### config.mk
export PLATFORM = asap7
export DESIGN_NAME = pos_cell_streamer
export DESIGN_NICKNAME = d
export VERILOG_FILES = /design/src/rtl/pos_cell_streamer.sv
export SDC_FILE = /design/constraint.sdc
export NUM_CORES = 1
export LEC_CHECK = 0
export BUFFER_PORTS_ARGS = -buffer_cell BUFx3_ASAP7_75t_R
export CAP_MARGIN = 0
export CORE_MARGIN = 1
export CORE_UTILIZATION = 45
export CORNER = BC
export CTS_BUF_LIST = BUFx4_ASAP7_75t_R
export DETAILED_ROUTE_END_ITERATION = 10
export PLACE_DENSITY = 0.71
export SLEW_MARGIN = 20
export SYNTH_ARGS = -nofsm -noshare
export SYNTH_HDL_FRONTEND = slang
export SYNTH_SLANG_ARGS = --single-unit
### constraint.sdc
# times in ps, capacitances in fF
create_clock -name clk -period 340 [get_ports clk]
set_input_delay 17 -clock clk [delete_from_list [all_inputs] [get_ports clk]]
set_output_delay 17 -clock clk [all_outputs]
set_load 10 [all_outputs]
### src/rtl/pos_cell_streamer.sv
// Drains one cell position memory (count at addr 0, positions at 1..N) into a valid/ready stream.
// Optional macro POS_STREAMER_CLAMP_EN clamps corrupted counts and adds the count_err output.
module pos_cell_streamer #(
  parameter int DATA_WIDTH   = 96,
  parameter int ADDR_WIDTH   = 8,
  parameter int PARTICLE_NUM = 220,
  parameter int FIFO_DEPTH   = 4
) (
  input  logic                  clk,
  input  logic                  rst,
  input  logic                  start,
  output logic                  busy,
  output logic                  done,
  output logic [ADDR_WIDTH-1:0] particle_count,
  output logic [ADDR_WIDTH-1:0] mem_addr,
  output logic                  mem_rden,
  output logic                  mem_wren,
  input  logic [DATA_WIDTH-1:0] mem_q,
  output logic                  out_valid,
  input  logic                  out_ready,
  output logic [DATA_WIDTH-1:0] out_data,
  output logic [ADDR_WIDTH-1:0] out_pid,
  output logic                  out_last
`ifdef POS_STREAMER_CLAMP_EN
  , output logic                count_err
`endif
);

  localparam int PW = (FIFO_DEPTH > 1) ? $clog2(FIFO_DEPTH) : 1;
  localparam int CW = $clog2(FIFO_DEPTH + 1);
  localparam logic [ADDR_WIDTH-1:0] MAX_N = ADDR_WIDTH'(PARTICLE_NUM - 1);

  typedef enum logic [2:0] {IDLE, RD_CNT, WAIT_CNT, STREAM, DRAIN, DONE} state_t;

  state_t                state_q, state_d;
  logic                  wait_q, wait_d;
  logic [ADDR_WIDTH-1:0] n_q, n_d;
  logic [ADDR_WIDTH-1:0] addr_q, addr_d;
  logic [1:0]            rv_q, rv_d;
  logic [ADDR_WIDTH-1:0] tag0_q, tag0_d, tag1_q, tag1_d;
  logic [PW-1:0]         wr_ptr_q, wr_ptr_d, rd_ptr_q, rd_ptr_d;
  logic [CW-1:0]         cnt_q, cnt_d;
  logic [DATA_WIDTH-1:0] fifo_data_q [FIFO_DEPTH];
  logic [ADDR_WIDTH-1:0] fifo_pid_q  [FIFO_DEPTH];

  logic                  push, pop, issue, n_err;
  logic [CW:0]           occupancy;
  logic [ADDR_WIDTH-1:0] n_eff;

  function automatic logic [PW-1:0] ptr_inc(input logic [PW-1:0] p);
    return (p == PW'(FIFO_DEPTH - 1)) ? '0 : p + 1'b1;
  endfunction

`ifdef POS_STREAMER_CLAMP_EN
  logic err_q, err_d;
  assign n_err     = (mem_q[ADDR_WIDTH-1:0] > MAX_N);
  assign n_eff     = n_err ? MAX_N : mem_q[ADDR_WIDTH-1:0];
  assign count_err = err_q;
`else
  assign n_err = 1'b0;
  assign n_eff = mem_q[ADDR_WIDTH-1:0];
`endif

  assign out_valid      = (cnt_q != '0);
  assign out_data       = out_valid ? fifo_data_q[rd_ptr_q] : '0;
  assign out_pid        = out_valid ? fifo_pid_q[rd_ptr_q] : '0;
  assign out_last       = out_valid && (fifo_pid_q[rd_ptr_q] == n_q);
  assign particle_count = n_q;
  assign mem_wren       = 1'b0;

  always_comb begin
    state_d  = state_q;
    wait_d   = wait_q;
    n_d      = n_q;
    addr_d   = addr_q;
`ifdef POS_STREAMER_CLAMP_EN
    err_d    = err_q;
`endif
    issue    = 1'b0;
    mem_rden = 1'b0;
    mem_addr = '0;
    busy     = 1'b0;
    done     = 1'b0;

    // Data enters the FIFO when the second stage of the read-valid pipe is set.
    push      = rv_q[1];
    pop       = out_valid && out_ready;
    occupancy = (CW+1)'(rv_q[0]) + (CW+1)'(rv_q[1]) + (CW+1)'(cnt_q);
    cnt_d     = cnt_q + CW'(push) - CW'(pop);
    wr_ptr_d  = push ? ptr_inc(wr_ptr_q) : wr_ptr_q;
    rd_ptr_d  = pop ? ptr_inc(rd_ptr_q) : rd_ptr_q;

    unique case (state_q)
      IDLE: begin
        if (start) begin
          state_d = RD_CNT;
          n_d     = '0;
`ifdef POS_STREAMER_CLAMP_EN
          err_d   = 1'b0;
`endif
        end
      end
      RD_CNT: begin
        busy     = 1'b1;
        mem_rden = 1'b1;
        wait_d   = 1'b0;
        state_d  = WAIT_CNT;
      end
      WAIT_CNT: begin
        busy = 1'b1;
        if (wait_q) begin
          n_d     = n_eff;
          addr_d  = ADDR_WIDTH'(1);
`ifdef POS_STREAMER_CLAMP_EN
          err_d   = n_err;
`endif
          state_d = (n_eff == '0) ? DONE : STREAM;
        end else begin
          wait_d = 1'b1;
        end
      end
      STREAM: begin
        busy = 1'b1;
        // Credit: reads still in flight reserve a slot so a push never finds the FIFO full.
        if (occupancy < (CW+1)'(FIFO_DEPTH)) begin
          issue    = 1'b1;
          mem_rden = 1'b1;
          mem_addr = addr_q;
          addr_d   = addr_q + 1'b1;
          if (addr_q == n_q) state_d = DRAIN;
        end
      end
      DRAIN: begin
        busy = 1'b1;
        if (!rv_q[0] && !rv_q[1] && cnt_d == '0) state_d = DONE;
      end
      DONE: begin
        done    = 1'b1;
        state_d = IDLE;
      end
      default: state_d = IDLE;
    endcase

    rv_d   = {rv_q[0], issue};
    tag0_d = issue ? addr_q : tag0_q;
    tag1_d = tag0_q;
  end

  always_ff @(posedge clk) begin
    if (rst) begin
      state_q  <= IDLE;
      wait_q   <= 1'b0;
      n_q      <= '0;
      addr_q   <= '0;
      rv_q     <= '0;
      tag0_q   <= '0;
      tag1_q   <= '0;
      wr_ptr_q <= '0;
      rd_ptr_q <= '0;
      cnt_q    <= '0;
`ifdef POS_STREAMER_CLAMP_EN
      err_q    <= 1'b0;
`endif
    end else begin
      state_q  <= state_d;
      wait_q   <= wait_d;
      n_q      <= n_d;
      addr_q   <= addr_d;
      rv_q     <= rv_d;
      tag0_q   <= tag0_d;
      tag1_q   <= tag1_d;
      wr_ptr_q <= wr_ptr_d;
      rd_ptr_q <= rd_ptr_d;
      cnt_q    <= cnt_d;
`ifdef POS_STREAMER_CLAMP_EN
      err_q    <= err_d;
`endif
    end
  end

  // Storage needs no reset: outputs are gated by out_valid.
  always_ff @(posedge clk) begin
    if (push && !rst) begin
      fifo_data_q[wr_ptr_q] <= mem_q;
      fifo_pid_q[wr_ptr_q]  <= tag1_q;
    end
  end

endmodule
## Word-level counts from Yosys, hierarchy flattened

Memories as Yosys holds them, arrays and structs flattened. A register that Yosys moved wholly into a read port is not among the register bits.
Cells that the tools add are included.

- Reductions and logical operators: 19
- Muxes and demuxes: 31
- Equality and inequality tests: 14
- $lt $le $gt $ge: 1
- $add $sub $neg: 7

Operators with widths:

| operator | count |
|---|---|
| $mux W96 | 1 |
| $mux W8 | 7 |
| $pmux W8 S2 | 2 |
| $mux W3 | 6 |
| $eq A8 B8 Y1 | 2 |
| $pmux W3 S5 | 1 |
| $mux W2 | 6 |
| $ne A2 B2 Y1 const B | 5 |
| $add A8 B1 Y8 const B | 1 |
| $logic_not A8 Y1 | 1 |
| $eq A3 B2 Y1 const B | 2 |
| $eq A3 B3 Y1 const B | 2 |
| $logic_not A3 Y1 | 2 |
| $mux W1 | 6 |
| $reduce_and A3 Y1 | 2 |
| $reduce_bool A2 Y1 | 3 |
| $logic_and A1 B1 Y1 | 5 |
| $reduce_and A5 Y1 | 1 |
| $add A2 B1 Y2 const B | 2 |
| $add A2 B3 Y4 | 1 |
| $eq A2 B2 Y1 const B | 2 |
| $lt A4 B3 Y1 const B | 1 |
| $pmux W1 S2 | 2 |
| $reduce_or A4 Y1 | 1 |
| other kinds (6) | 8 |

- Logic and storage cells: 84
- Output and inout port bits: 126
- Bits in writable memories: 416
- Bits in registers: 45
- Memories kept: 2
- Input port bits: 100

Memories:

| memory | words | bits a word | rd ports | clocked after Yosys merged registers in | write ports | RTL line | RTL |
|---|---|---|---|---|---|---|---|
| fifo_data_q | 4 | 96 | 1 | 1 | 1 | 43 | `logic [DATA_WIDTH-1:0] fifo_data_q [FIFO_DEPTH];` |
| fifo_pid_q | 4 | 8 | 1 | 1 | 1 | 44 | `logic [ADDR_WIDTH-1:0] fifo_pid_q [FIFO_DEPTH];` |

## Longest topological paths before layout

Gate-level depths: netlist of run 1.

- Word-level depth: 7
- Gate-level depth with buffers: 10
- Depth with buffers taken out: 10

## Worst setup path before layout of run 1

Ideal clock, no wire load.

- Kind: flip-flop to flip-flop
- Start: register cnt_q[1]
- End: register state_q[0]
- Required time: 324.6 ps
- Path buffers: 0
- Setup slack: 74.8 ps
- Library setup time: 15.4 ps
- Period minus slack after synthesis: 265.2 ps
- Arrival time: 249.8 ps
- Cell stages (with the launch flop): 11
- Cell sequence: DFFHQNx1 > AND2x2 > OA21x2 > NOR2x1 > FAx1 > XOR2x2 > XNOR2x2 > AND5x1 > AOI21x1 > OR4x1 > NAND2x1

- Cells in the longest elaborated chain, start to end: 7
- Elaborated cells between the ends (all ways): 11
- Those cells by class: 3 x add/sub; 1 x order compare; 2 x eq/ne; 5 x reduce/logical

RTL lines:

| element | RTL line | RTL |
|---|---|---|
| start: declaration | 42 | `logic [CW-1:0] cnt_q, cnt_d;` |
| start signal: assignment | 174 | `cnt_q <= cnt_d;` |
| branches (longest 6 deep; another with $add A3 B1 Y3) | - |  |
| $reduce_and A5 Y1 (no source line) * | - |  |
| end signal: assignment | 165 | `state_q <= state_d;` |
| end: declaration | 35 | `state_t state_q, state_d;` |

Every way passes the cells marked *.
A chain may end at the register's enable or synchronous reset.

==> impl_metrics.csv, run 1 <==
group,metric,value,unit
placed_design,place.gp.congestion,0.552,
cts,cts_buffers,82,
synthesis,syn_area_per_cell,0.126,sq um
outcome,violations,"slew limit, setup timing",
sta,min_period_over_period,1.24,
synthesis,synth_xor_area_frac,0.0120,
routing,wl_m2,2660,um
cts,insertion_delay,78,ps
synthesis,synth_common_cells,"DFFHQNx1 (463), AO21x1 (406), INVx1 (234)",
synthesis,synth-simple-area-share,0.214,
synthesis,synth_seq_cells,463,
final_layout,syn_to_final_growth,24.1,%
pwr,pwr_density_cell,21600,mW/mm^2
sta,finalHoldViolCount,0,
routing,drt_iter0_drc,587,
synthesis,synth_top_area_cell,"DFFHQNx1",
final_layout,final_nets,3280,
cts,path_clk_slew,13,ps
grt,grt_pass1_wl,11500,um
routing,ant_nets,0,
final_layout,diodes,0,
pwr,peakVddDrop,8500,uV
grt,grt_pass1_vias,23000,
hold_path,hp-class,"in2reg",
synthesis,synth-compound-area-share,0.250,
die,die_w,28.1,um
grt,grt_overflow,0,
synthesis,ys_seq_area_frac,0.440,
die,start_util,0.455,
routing,m4_length,831,um
critical_path,crit_type,"reg2out",
cts,cts_tree,"done",
sta,fin_crit,420,ps
sta,worst_slack,-80.2,ps
outcome,outcome,"finished with violations",
sta,worstMarginPinSlew,332,ps
run,maxCapViolations,0,
synthesis,yosysWarnings,1,
routing,viasPerCell,7.00,
sta,rsz0062_at_grt,"yes",
synthesis,synth_area_leaders,"DFFHQNx1 (44%), AO21x1 (12%), OA211x2 (7.8%), NOR2x1 (6.5%), NAND2x1 (6.4%)",
grt,grt_util_all_layers,0.110,
routing,drtPass1Iterations,4,
die,design.portCount,226,
synthesis,ys_types,36,
sta,tns,-1232,ps
synthesis,yosysMostFrequentCell,"DFFHQNx1",
sta,skew,5.33,ps
routing,totalWireLength,7380,um
synthesis,yosys.area.top_type_share,0.440,
placed_design,io_buffers,224,
grt,grt_start_max_net_pins,101,
die,core.rowCount,96,
routing,m3_wirelength,3670,um
synthesis,syn-num-nets,2531,
die,fp.dieArea,790,sq um
cts,cts_num_sinks,463,
routing,drc,0,
die,core_area,675,sq um
cts,root_buffer,"BUFx4",
pwr,power_leakage,262,nW
critical_path,crit_fanout,100,
sta,slew_violations,28,
critical_path,crit_arrival,403,ps
synthesis,syn_inst,2430,
cts,h-tree-depth,3,
routing,wl_per_cell,2.13,um
critical_path,cp-start-kind,"register",
final_layout,utilization,0.564,
synthesis,synthArstFlopShare,0,
cts,clock_path_buffers,3,
placed_design,place.detailed.hpwl,4150,um
die,die_y,28.1,um
sta,setup_viol,22,
critical_path,cp_data_required_time,323,ps
sta,max_freq,2380,MHz
synthesis,yosys.area_share.adder,0.00109,
final_layout,fill_cells,3224,
critical_path,endpoint_kind,"output port",
routing,vias,24300,
sta,max_slew_margin,-0.0363,
synthesis,syn_area,307,sq um
sta,whs,6.42,ps
final_layout,drive_gt1_frac,0.468,
synthesis,synth_comb_area_leader,"compound AO/OA/AOI/OAI gates",
synthesis,synth_top_flop_cell,"DFFHQNx1",
[routing by layer]
metal	vias to the layer above	track usage	part of all wire
M1	9551	-	-
M2	12900	0.250	0.36
M3	1545	0.231	0.50
M4	229	0.0275	0.11
M5	2	0.0256	0.029
M6	2	0	0
M7	-	0	0
[where the power goes]
part           leakage [nW]  switching (W)  internal (W)  total, W
clock network          9.75       0.000759      0.000860   0.00162
logic                   183        0.00204       0.00183   0.00387
registers              69.6       0.000216       0.00250   0.00272
total                   262        0.00302       0.00519   0.00821
[sequential cells by signal, summed over array words and instances, names as in the netlist, 3 cells and up, named ones only]
signal          count
state_q             3
cnt_q               3
fifo_data_q       384
addr_q              8
fifo_pid_q         32
tag1_q              8
tag0_q              8
particle_count      8
[layout make-up]
| cell class | instances | area (sq um) | area share |
|---|---|---|---|
| Tap cell | 241 | 7.03 | 0.0185 |
| Clock inverter | 10 | 0.642 | 0.00169 |
| Sequential cell | 463 | 135 | 0.355 |
| Multi-Input combinational cell | 1539 | 147 | 0.385 |
| Clock buffer | 123 | 12.6 | 0.0330 |
| Tie cell | 1 | 0.0437 | 0.000115 |
| Timing Repair Buffer | 857 | 68.5 | 0.180 |
| Inverter | 235 | 10.3 | 0.0271 |
[stage by stage]
stage	instances	power, W	cell area [sq um]	worst slack, ps
4_1_cts	3464	0.00819	380	1.44
2_1_floorplan	2430	0.00566	307	74.8
6_report	3469	0.00821	381	-80.2
3_5_place_dp	2751	0.00637	324	60.7
3_3_place_gp	2751	0.00636	324	58.5
5_1_grt	3469	0.00842	381	-4.92
[critical path, cell delays in order, from the launching register on]
cell and delay (ps):
DFFHQNx3 55, BUFx6f 21, BUFx24 26, OA211x2 70, OA21x2 20, BUFx3 20
[logic make-up after synthesis]
| family | after synthesis |
|---|---|
| AO/OA/AOI/OAI | 773 |
| XOR/XNOR | 23 |
| adder cells (fa/ha/maj) | 2 |
| buffers and inverters | 428 |
| flip-flops | 463 |
| other | 1 |
| AND/OR/NAND/NOR | 740 |
[timing repair]
| item | 4_1_cts | 5_1_grt |
|---|---|---|
| pin swaps | 0 | 1 |
| hold buffers | 578 | 2 |
| setup endpoints to repair | 31 | 47 |
| setup buffers | 2 | 2 |
| resized for setup | 0 | 6 |
| cloned | 0 | 1 |
| hold endpoints to repair | 424 | 3 |
[path summary, 6_finish.rpt]
kind               start                 end  slack [ps]  depth (start not counted)
min reg2reg    tag0_q[2]           tag1_q[2]          34                          1
max             register        out_data[62]         -80                          5
min            mem_q[12]  fifo_data_q[0][12]           6                          6
max reg2reg  wr_ptr_q[1]    fifo_pid_q[3][2]          32                          5
[cells in the final DEF (no fill, tap or decap), types with 104 or more instances in the layout]
master and count:
BUFx2 580, DFFHQNx1 461, AO21x1 406, BUFx3 249, INVx1 233, NOR2x1 228, NAND2x1 225, OA211x2 205
AND2x2 143, OA21x2 126, BUFx4 123, AND3x1 104
Power figures use the tool's default switching activity.
==> inputs of run 2 (changes only) <==
--- a/config.mk
+++ b/config.mk
@@ -8,3 +8,3 @@
 export BUFFER_PORTS_ARGS = -buffer_cell BUFx3_ASAP7_75t_R
-export CAP_MARGIN = 0
+export CAP_MARGIN = 20
 export CORE_MARGIN = 1
@@ -13,2 +13,3 @@
 export CTS_BUF_LIST = BUFx4_ASAP7_75t_R
+export CTS_CLUSTER_SIZE = 14
 export DETAILED_ROUTE_END_ITERATION = 10
--- a/constraint.sdc
+++ b/constraint.sdc
@@ -4,2 +4,2 @@
 set_output_delay 17 -clock clk [all_outputs]
-set_load 10 [all_outputs]
+set_load 2 [all_outputs]
==> run 2 against run 1 <==
Against the previous run: the run now ends clean; die area unchanged; hold slack improved by 0.86 ps; clock skew increased by 2.3 ps; critical path depth increased by 3; setup slack improved by 93 ps; flip-flop and latch count unchanged; utilization decreased by 0.25 points; non-clock buffer count decreased by 6; cell count decreased by 0.32%; global-route usage about the same; critical path type unchanged; critical endpoint is now out_last; largest cell class unchanged.
==> impl_metrics.csv, run 2 (synthesis gave the netlist of run 1 again) <==
group,metric,value,unit
placed_design,io_buffers,224,
critical_path,max_stage_delay,67,ps
cts,insertion_delay,80,ps
pwr,peakVddDrop,7250,uV
hold_path,hp-class,"in2reg",
routing,drt_iter0_drc,516,
final_layout,largest_reg_flops,384,
critical_path,cp_slowest_cell,"DFFHQNx3",
grt,grt_util_all_layers,0.110,
routing,vias,24200,
critical_path,crit_family,"flip-flops",
sta,fin_crit,327,ps
outcome,outcome,"finished clean",
die,start_util,0.455,
critical_path,cp_common_cell,"AND4x1",
routing,drc,0,
sta,skew,7.67,ps
cts,clock_path_buffers,3,
grt,grt_start_max_net_pins,105,
placed_design,place.detailed.hpwl,4110,um
run,maxCapViolations,0,
die,die_w,28.1,um
die,core_area,675,sq um
cts,path_clk_slew,14,ps
critical_path,crit_type,"reg2out",
cts,cts_num_sinks,463,
sta,min_period_over_period,0.961,
routing,viasPerCell,7.00,
routing,m4_length,745,um
final_layout,final_common_cell,"BUFx2",
critical_path,crit_fanout,13,
pwr,power_frac_seq,0.377,
sta,setup_viol,0,
grt,grt_use_m3,0.230,
sta,rsz0062_at_grt,"no",
routing,drtPass1Iterations,4,
critical_path,cp_data_required_time,323,ps
critical_path,endpoint_kind,"output port",
critical_path,cp-start-kind,"register",
final_layout,largest_register,"fifo_data_q",
routing,ant_nets,0,
sta,worstMarginPinSlew,151,ps
final_layout,top_regs,"fifo_data_q: 384 flops, fifo_pid_q: 32 flops",
cts,cts_buffers,80,
cts,cts_tree,"done",
sta,tns,0,ps
cts,h-tree-depth,3,
sta,max_freq,3060,MHz
final_layout,fill_cells,3252,
sta,finalHoldViolCount,0,
grt,use_m4,0.0259,
sta,max_slew_margin,0.528,
final_layout,final_nets,3271,
routing,m3_wirelength,3640,um
critical_path,crit_arrival,310,ps
routing,wl_m2,2710,um
final_layout,drive_gt1_frac,0.466,
grt,grt.m2_usage,0.250,
sta,slew_violations,0,
pwr,swShare,0.293,
sta,whs,7.29,ps
critical_path,crit_chain,"BUFx6f, NAND2x1, OA211x2, AO21x1, XNOR2x2, AND4x1, AND4x1, BUFx3",
pwr,power_switching,0.00212,W
placed_design,place.gp.congestion,0.542,
die,fp.dieArea,790,sq um
critical_path,path_buf_inv,2,
grt,grt_pass1_wl,11500,um
grt,grt_most_used_layer,"M2",
pwr,pwr_density_cell,19000,mW/mm^2
routing,totalWireLength,7310,um
grt,grt_overflow,0,
cts,root_buffer,"BUFx4",
final_layout,syn_to_final_growth,23.6,%
pwr,internal_power,0.00510,W
routing,wl_per_cell,2.11,um
final_layout,diodes,0,
pwr,clockPowerShare,0.216,
final_layout,mostFrequentLayoutCells,"BUFx2 (578), DFFHQNx1 (461), AO21x1 (406)",
grt,grt_pass1_vias,22900,
die,core.rowCount,96,
die,die_y,28.1,um
die,design.portCount,226,
pwr,power_leakage,260,nW
pwr,pwr-share-comb,0.408,
run 2: cell types whose count changed in the layout (fill, tap and decap cells not counted), sizes merged:
cell,delta
INV,+5
BUF,-15
NAND2,-1
run 2: final timing paths:
kind                  start                  to  slack [ps]  cells after the start
setup / recovery   register            out_last          13                      8
hold / removal    mem_q[63]  fifo_data_q[0][63]           7                      6
setup reg to reg   cnt_q[0]          state_q[0]          62                     10
hold reg to reg   tag0_q[2]           tag1_q[2]          35                      1
run 2: routing by layer:
metal | part of all wire | vias up
M4 | 0.10 | 230
M7 | 0 | -
M6 | 0.00027 | 0
M3 | 0.50 | 1417
M2 | 0.37 | 13000
M5 | 0.029 | 2
M1 | - | 9530
run 2: worst register-to-register path, stage by stage (launching register included):
cell      delay [ps]
DFFHQNx1          51
NAND2x1           21
OA21x2            23
NOR2x1            12
FAx1              24
XOR2x2            31
XNOR2x2           22
AND5x1            33
AOI21x1            8
OR4x1             29
NAND2x1           10
run 2: metrics by stage:
stage | instance area, sq um | util | total power [W] | std cells | worst slack, ps
after global routing | 379 | 0.562 | 0.00743 | 3458 | 0.714
after CTS | 379 | 0.562 | 0.00722 | 3457 | 0.424
after floorplan | 307 | - | 0.00475 | 2430 | 74.8
after detailed placement | 324 | 0.480 | 0.00547 | 2749 | 57.0
final | 379 | 0.562 | 0.00722 | 3458 | 13.1
after global placement | 324 | 0.480 | 0.00545 | 2749 | 58.2
run 2: area by class of cell:
cell class / instances / area, sq um / share of cell area
well taps: 241 / 7.03 / 0.0185
repair buffers: 851 / 67.5 / 0.178
flip-flops and latches: 463 / 135 / 0.356
multi-input cells: 1538 / 146 / 0.386
clock buffers: 114 / 11.6 / 0.0307
inverters: 235 / 10.3 / 0.0272
tie cells: 1 / 0.0437 / 0.000115
clock inverters: 15 / 0.933 / 0.00246
run 2: power groups by stage:
stage / registers [W] / logic [W] / clock network [W]
floorplan: 0.00276 / 0.00199 / 0
global placement: 0.00279 / 0.00266 / 0
detailed placement: 0.00279 / 0.00268 / 0
CTS: 0.00272 / 0.00294 / 0.00157
global route: 0.00273 / 0.00305 / 0.00164
finish: 0.00272 / 0.00294 / 0.00156
run 2: repair_timing:
action | 4_1_cts | 5_1_grt
setup endpoints to repair | 48 | 1
hold buffers | 577 | 1
setup buffers | 2 | 0
hold endpoints to repair | 423 | 1
pin swaps | 0 | 2
gates resized for setup | 1 | 2
==> inputs of run 3 (changes only) <==
- clock period: 340 -> 410 ps (I/O delays scaled with it)
==> run 3 against run 2 <==
Against the previous run: register-to-register slack improved by 69 ps; combinational power fell by 17%; via count fell by 1.3%; total power fell by 17%; design area fell by 1.9%; sequential share of layout area rose by 0.67 points; non-clock buffer count fell by 91; utilization fell by 1.0 points; die area did not move; hold slack got worse by 0.87 ps; critical path type unchanged.
==> impl_metrics.csv, run 3 (synthesis gave the netlist of run 1 again) <==
group,metric,value,unit
pwr,swShare,0.292,
final_layout,regArea,135,sq um
routing,vias,23900,
routing,m3_wirelength,3610,um
grt,grt_util_all_layers,0.107,
routing,viasPerCell,7.10,
final_layout,final_common_cell,"BUFx2",
final_layout,mostFrequentLayoutCells,"BUFx2 (495), DFFHQNx1 (461), AO21x1 (406)",
routing,wl_m2,2650,um
pwr,peakVddDrop,6180,uV
cts,h-tree-depth,3,
pwr,power_frac_seq,0.377,
die,die_y,28.1,um
critical_path,endpoint_kind,"output port",
final_layout,top_regs,"fifo_data_q: 384 flops, fifo_pid_q: 32 flops",
sta,tns,0,ps
die,core.rowCount,96,
routing,drt_iter0_drc,560,
pwr,clockPowerShare,0.217,
grt,grt_pass1_vias,22500,
sta,setup_viol,0,
die,start_util,0.455,
routing,drc,0,
final_layout,multi_input_area,146,sq um
pwr,power_leakage,255,nW
placed_design,place.detailed.hpwl,4110,um
sta,finalHoldViolCount,0,
sta,rsz0062_at_grt,"no",
routing,totalWireLength,7200,um
routing,wl_per_cell,2.14,um
final_layout,final_nets,3180,
cts,cts_num_sinks,463,
cts,root_buffer,"BUFx4",
cts,clock_path_buffers,3,
sta,skew,5.05,ps
grt,grt_overflow,0,
cts,cts_tree,"done",
final_layout,largest_reg_flops,384,
routing,m4_length,721,um
sta,min_period_over_period,0.957,
die,design.portCount,226,
run,maxCapViolations,0,
critical_path,crit_arrival,372,ps
die,fp.dieArea,790,sq um
placed_design,place.gp.congestion,0.550,
sta,whs,6.42,ps
final_layout,largest_register,"fifo_data_q",
cts,cts_setup_buffers,0,
sta,max_slew_margin,0.339,
critical_path,cp_data_required_time,390,ps
grt,grt_start_max_net_pins,105,
routing,drtPass1Iterations,4,
outcome,outcome,"finished clean",
final_layout,fill_cells,3238,
pwr,internal_power,0.00424,W
die,core_area,675,sq um
cts,cts_buffers,80,
cts,path_clk_slew,14,ps
grt,grt_pass1_wl,11200,um
placed_design,io_buffers,224,
pwr,pwr-share-comb,0.405,
cts,insertion_delay,77,ps
cts,ctsResizeCount,0,
die,die_w,28.1,um
final_layout,drive_gt1_frac,0.451,
routing,ant_nets,0,
critical_path,crit_fanout,78,
sta,slew_violations,0,
sta,worstMarginPinSlew,212,ps
pwr,pwr_density_cell,16100,mW/mm^2
pwr,power_switching,0.00175,W
sta,max_freq,2550,MHz
sta,fin_crit,392,ps
critical_path,cp-start-kind,"register",
critical_path,crit_type,"reg2out",
final_layout,diodes,0,
final_layout,syn_to_final_growth,21.3,%
hold_path,hp-class,"in2reg",
==> run 3: area by class of cell <==
| type | instances | area share |
|---|---|---|
| clock buffers | 117 | 0.0321 |
| clock inverters | 13 | 0.00208 |
| inverters | 235 | 0.0277 |
| multi-input cells | 1538 | 0.394 |
| flip-flops and latches | 463 | 0.363 |
| well taps | 241 | 0.0189 |
| tie cells | 1 | 0.000118 |
| repair buffers | 760 | 0.162 |
==> run 3: stage by stage <==
| stage | cells | utilization | instance area, sq um | worst slack [ps] | total power, W |
|---|---|---|---|---|---|
| floorplan | 2430 | - | 307 | 145 | 0.00394 |
| global placement | 2742 | 0.479 | 323 | 130 | 0.00453 |
| detailed placement | 2742 | 0.479 | 323 | 130 | 0.00454 |
| CTS | 3366 | 0.551 | 372 | 44.3 | 0.00599 |
| global route | 3368 | 0.551 | 372 | 15.6 | 0.00616 |
| finish | 3368 | 0.551 | 372 | 17.6 | 0.00599 |
==> run 3: layer usage <==
layer,global-route usage,part of all wire
M3,0.228,0.50
M4,0.0232,0.10
M5,0.0249,0.029
M6,0,0
M7,0,0
M2,0.243,0.37
==> run 3: path summary, 6_finish.rpt <==
path	depth (start not counted)	slack, ps	startpoint	endpoint
max	5	18	register	out_data[64]
min	6	6	mem_q[32]	fifo_data_q[1][32]
min reg2reg	1	35	tag0_q[2]	tag1_q[2]
max reg2reg	10	131	cnt_q[1]	state_q[0]
==> run 3: what timing repair did <==
item,in CTS,in global routing
hold buffers,494,1
endpoints found under the setup margin,0,0
endpoints found under the hold margin,423,1
==> run 3: power by group through the flow <==
| stage | registers (W) | logic (W) | clock network, W |
|---|---|---|---|
| finish | 0.00226 | 0.00243 | 0.00130 |
| global route | 0.00227 | 0.00252 | 0.00137 |
| floorplan | 0.00229 | 0.00165 | 0 |
| global placement | 0.00231 | 0.00221 | 0 |
| detailed placement | 0.00232 | 0.00222 | 0 |
| CTS | 0.00226 | 0.00242 | 0.00131 |
==> run 3: worst max-delay path, cell delays in order (launching register included) <==
cell and delay, ps:
DFFHQNx3 85, BUFx6f 36, BUFx16f 28, OA211x2 47, OA21x2 19, BUFx3 14
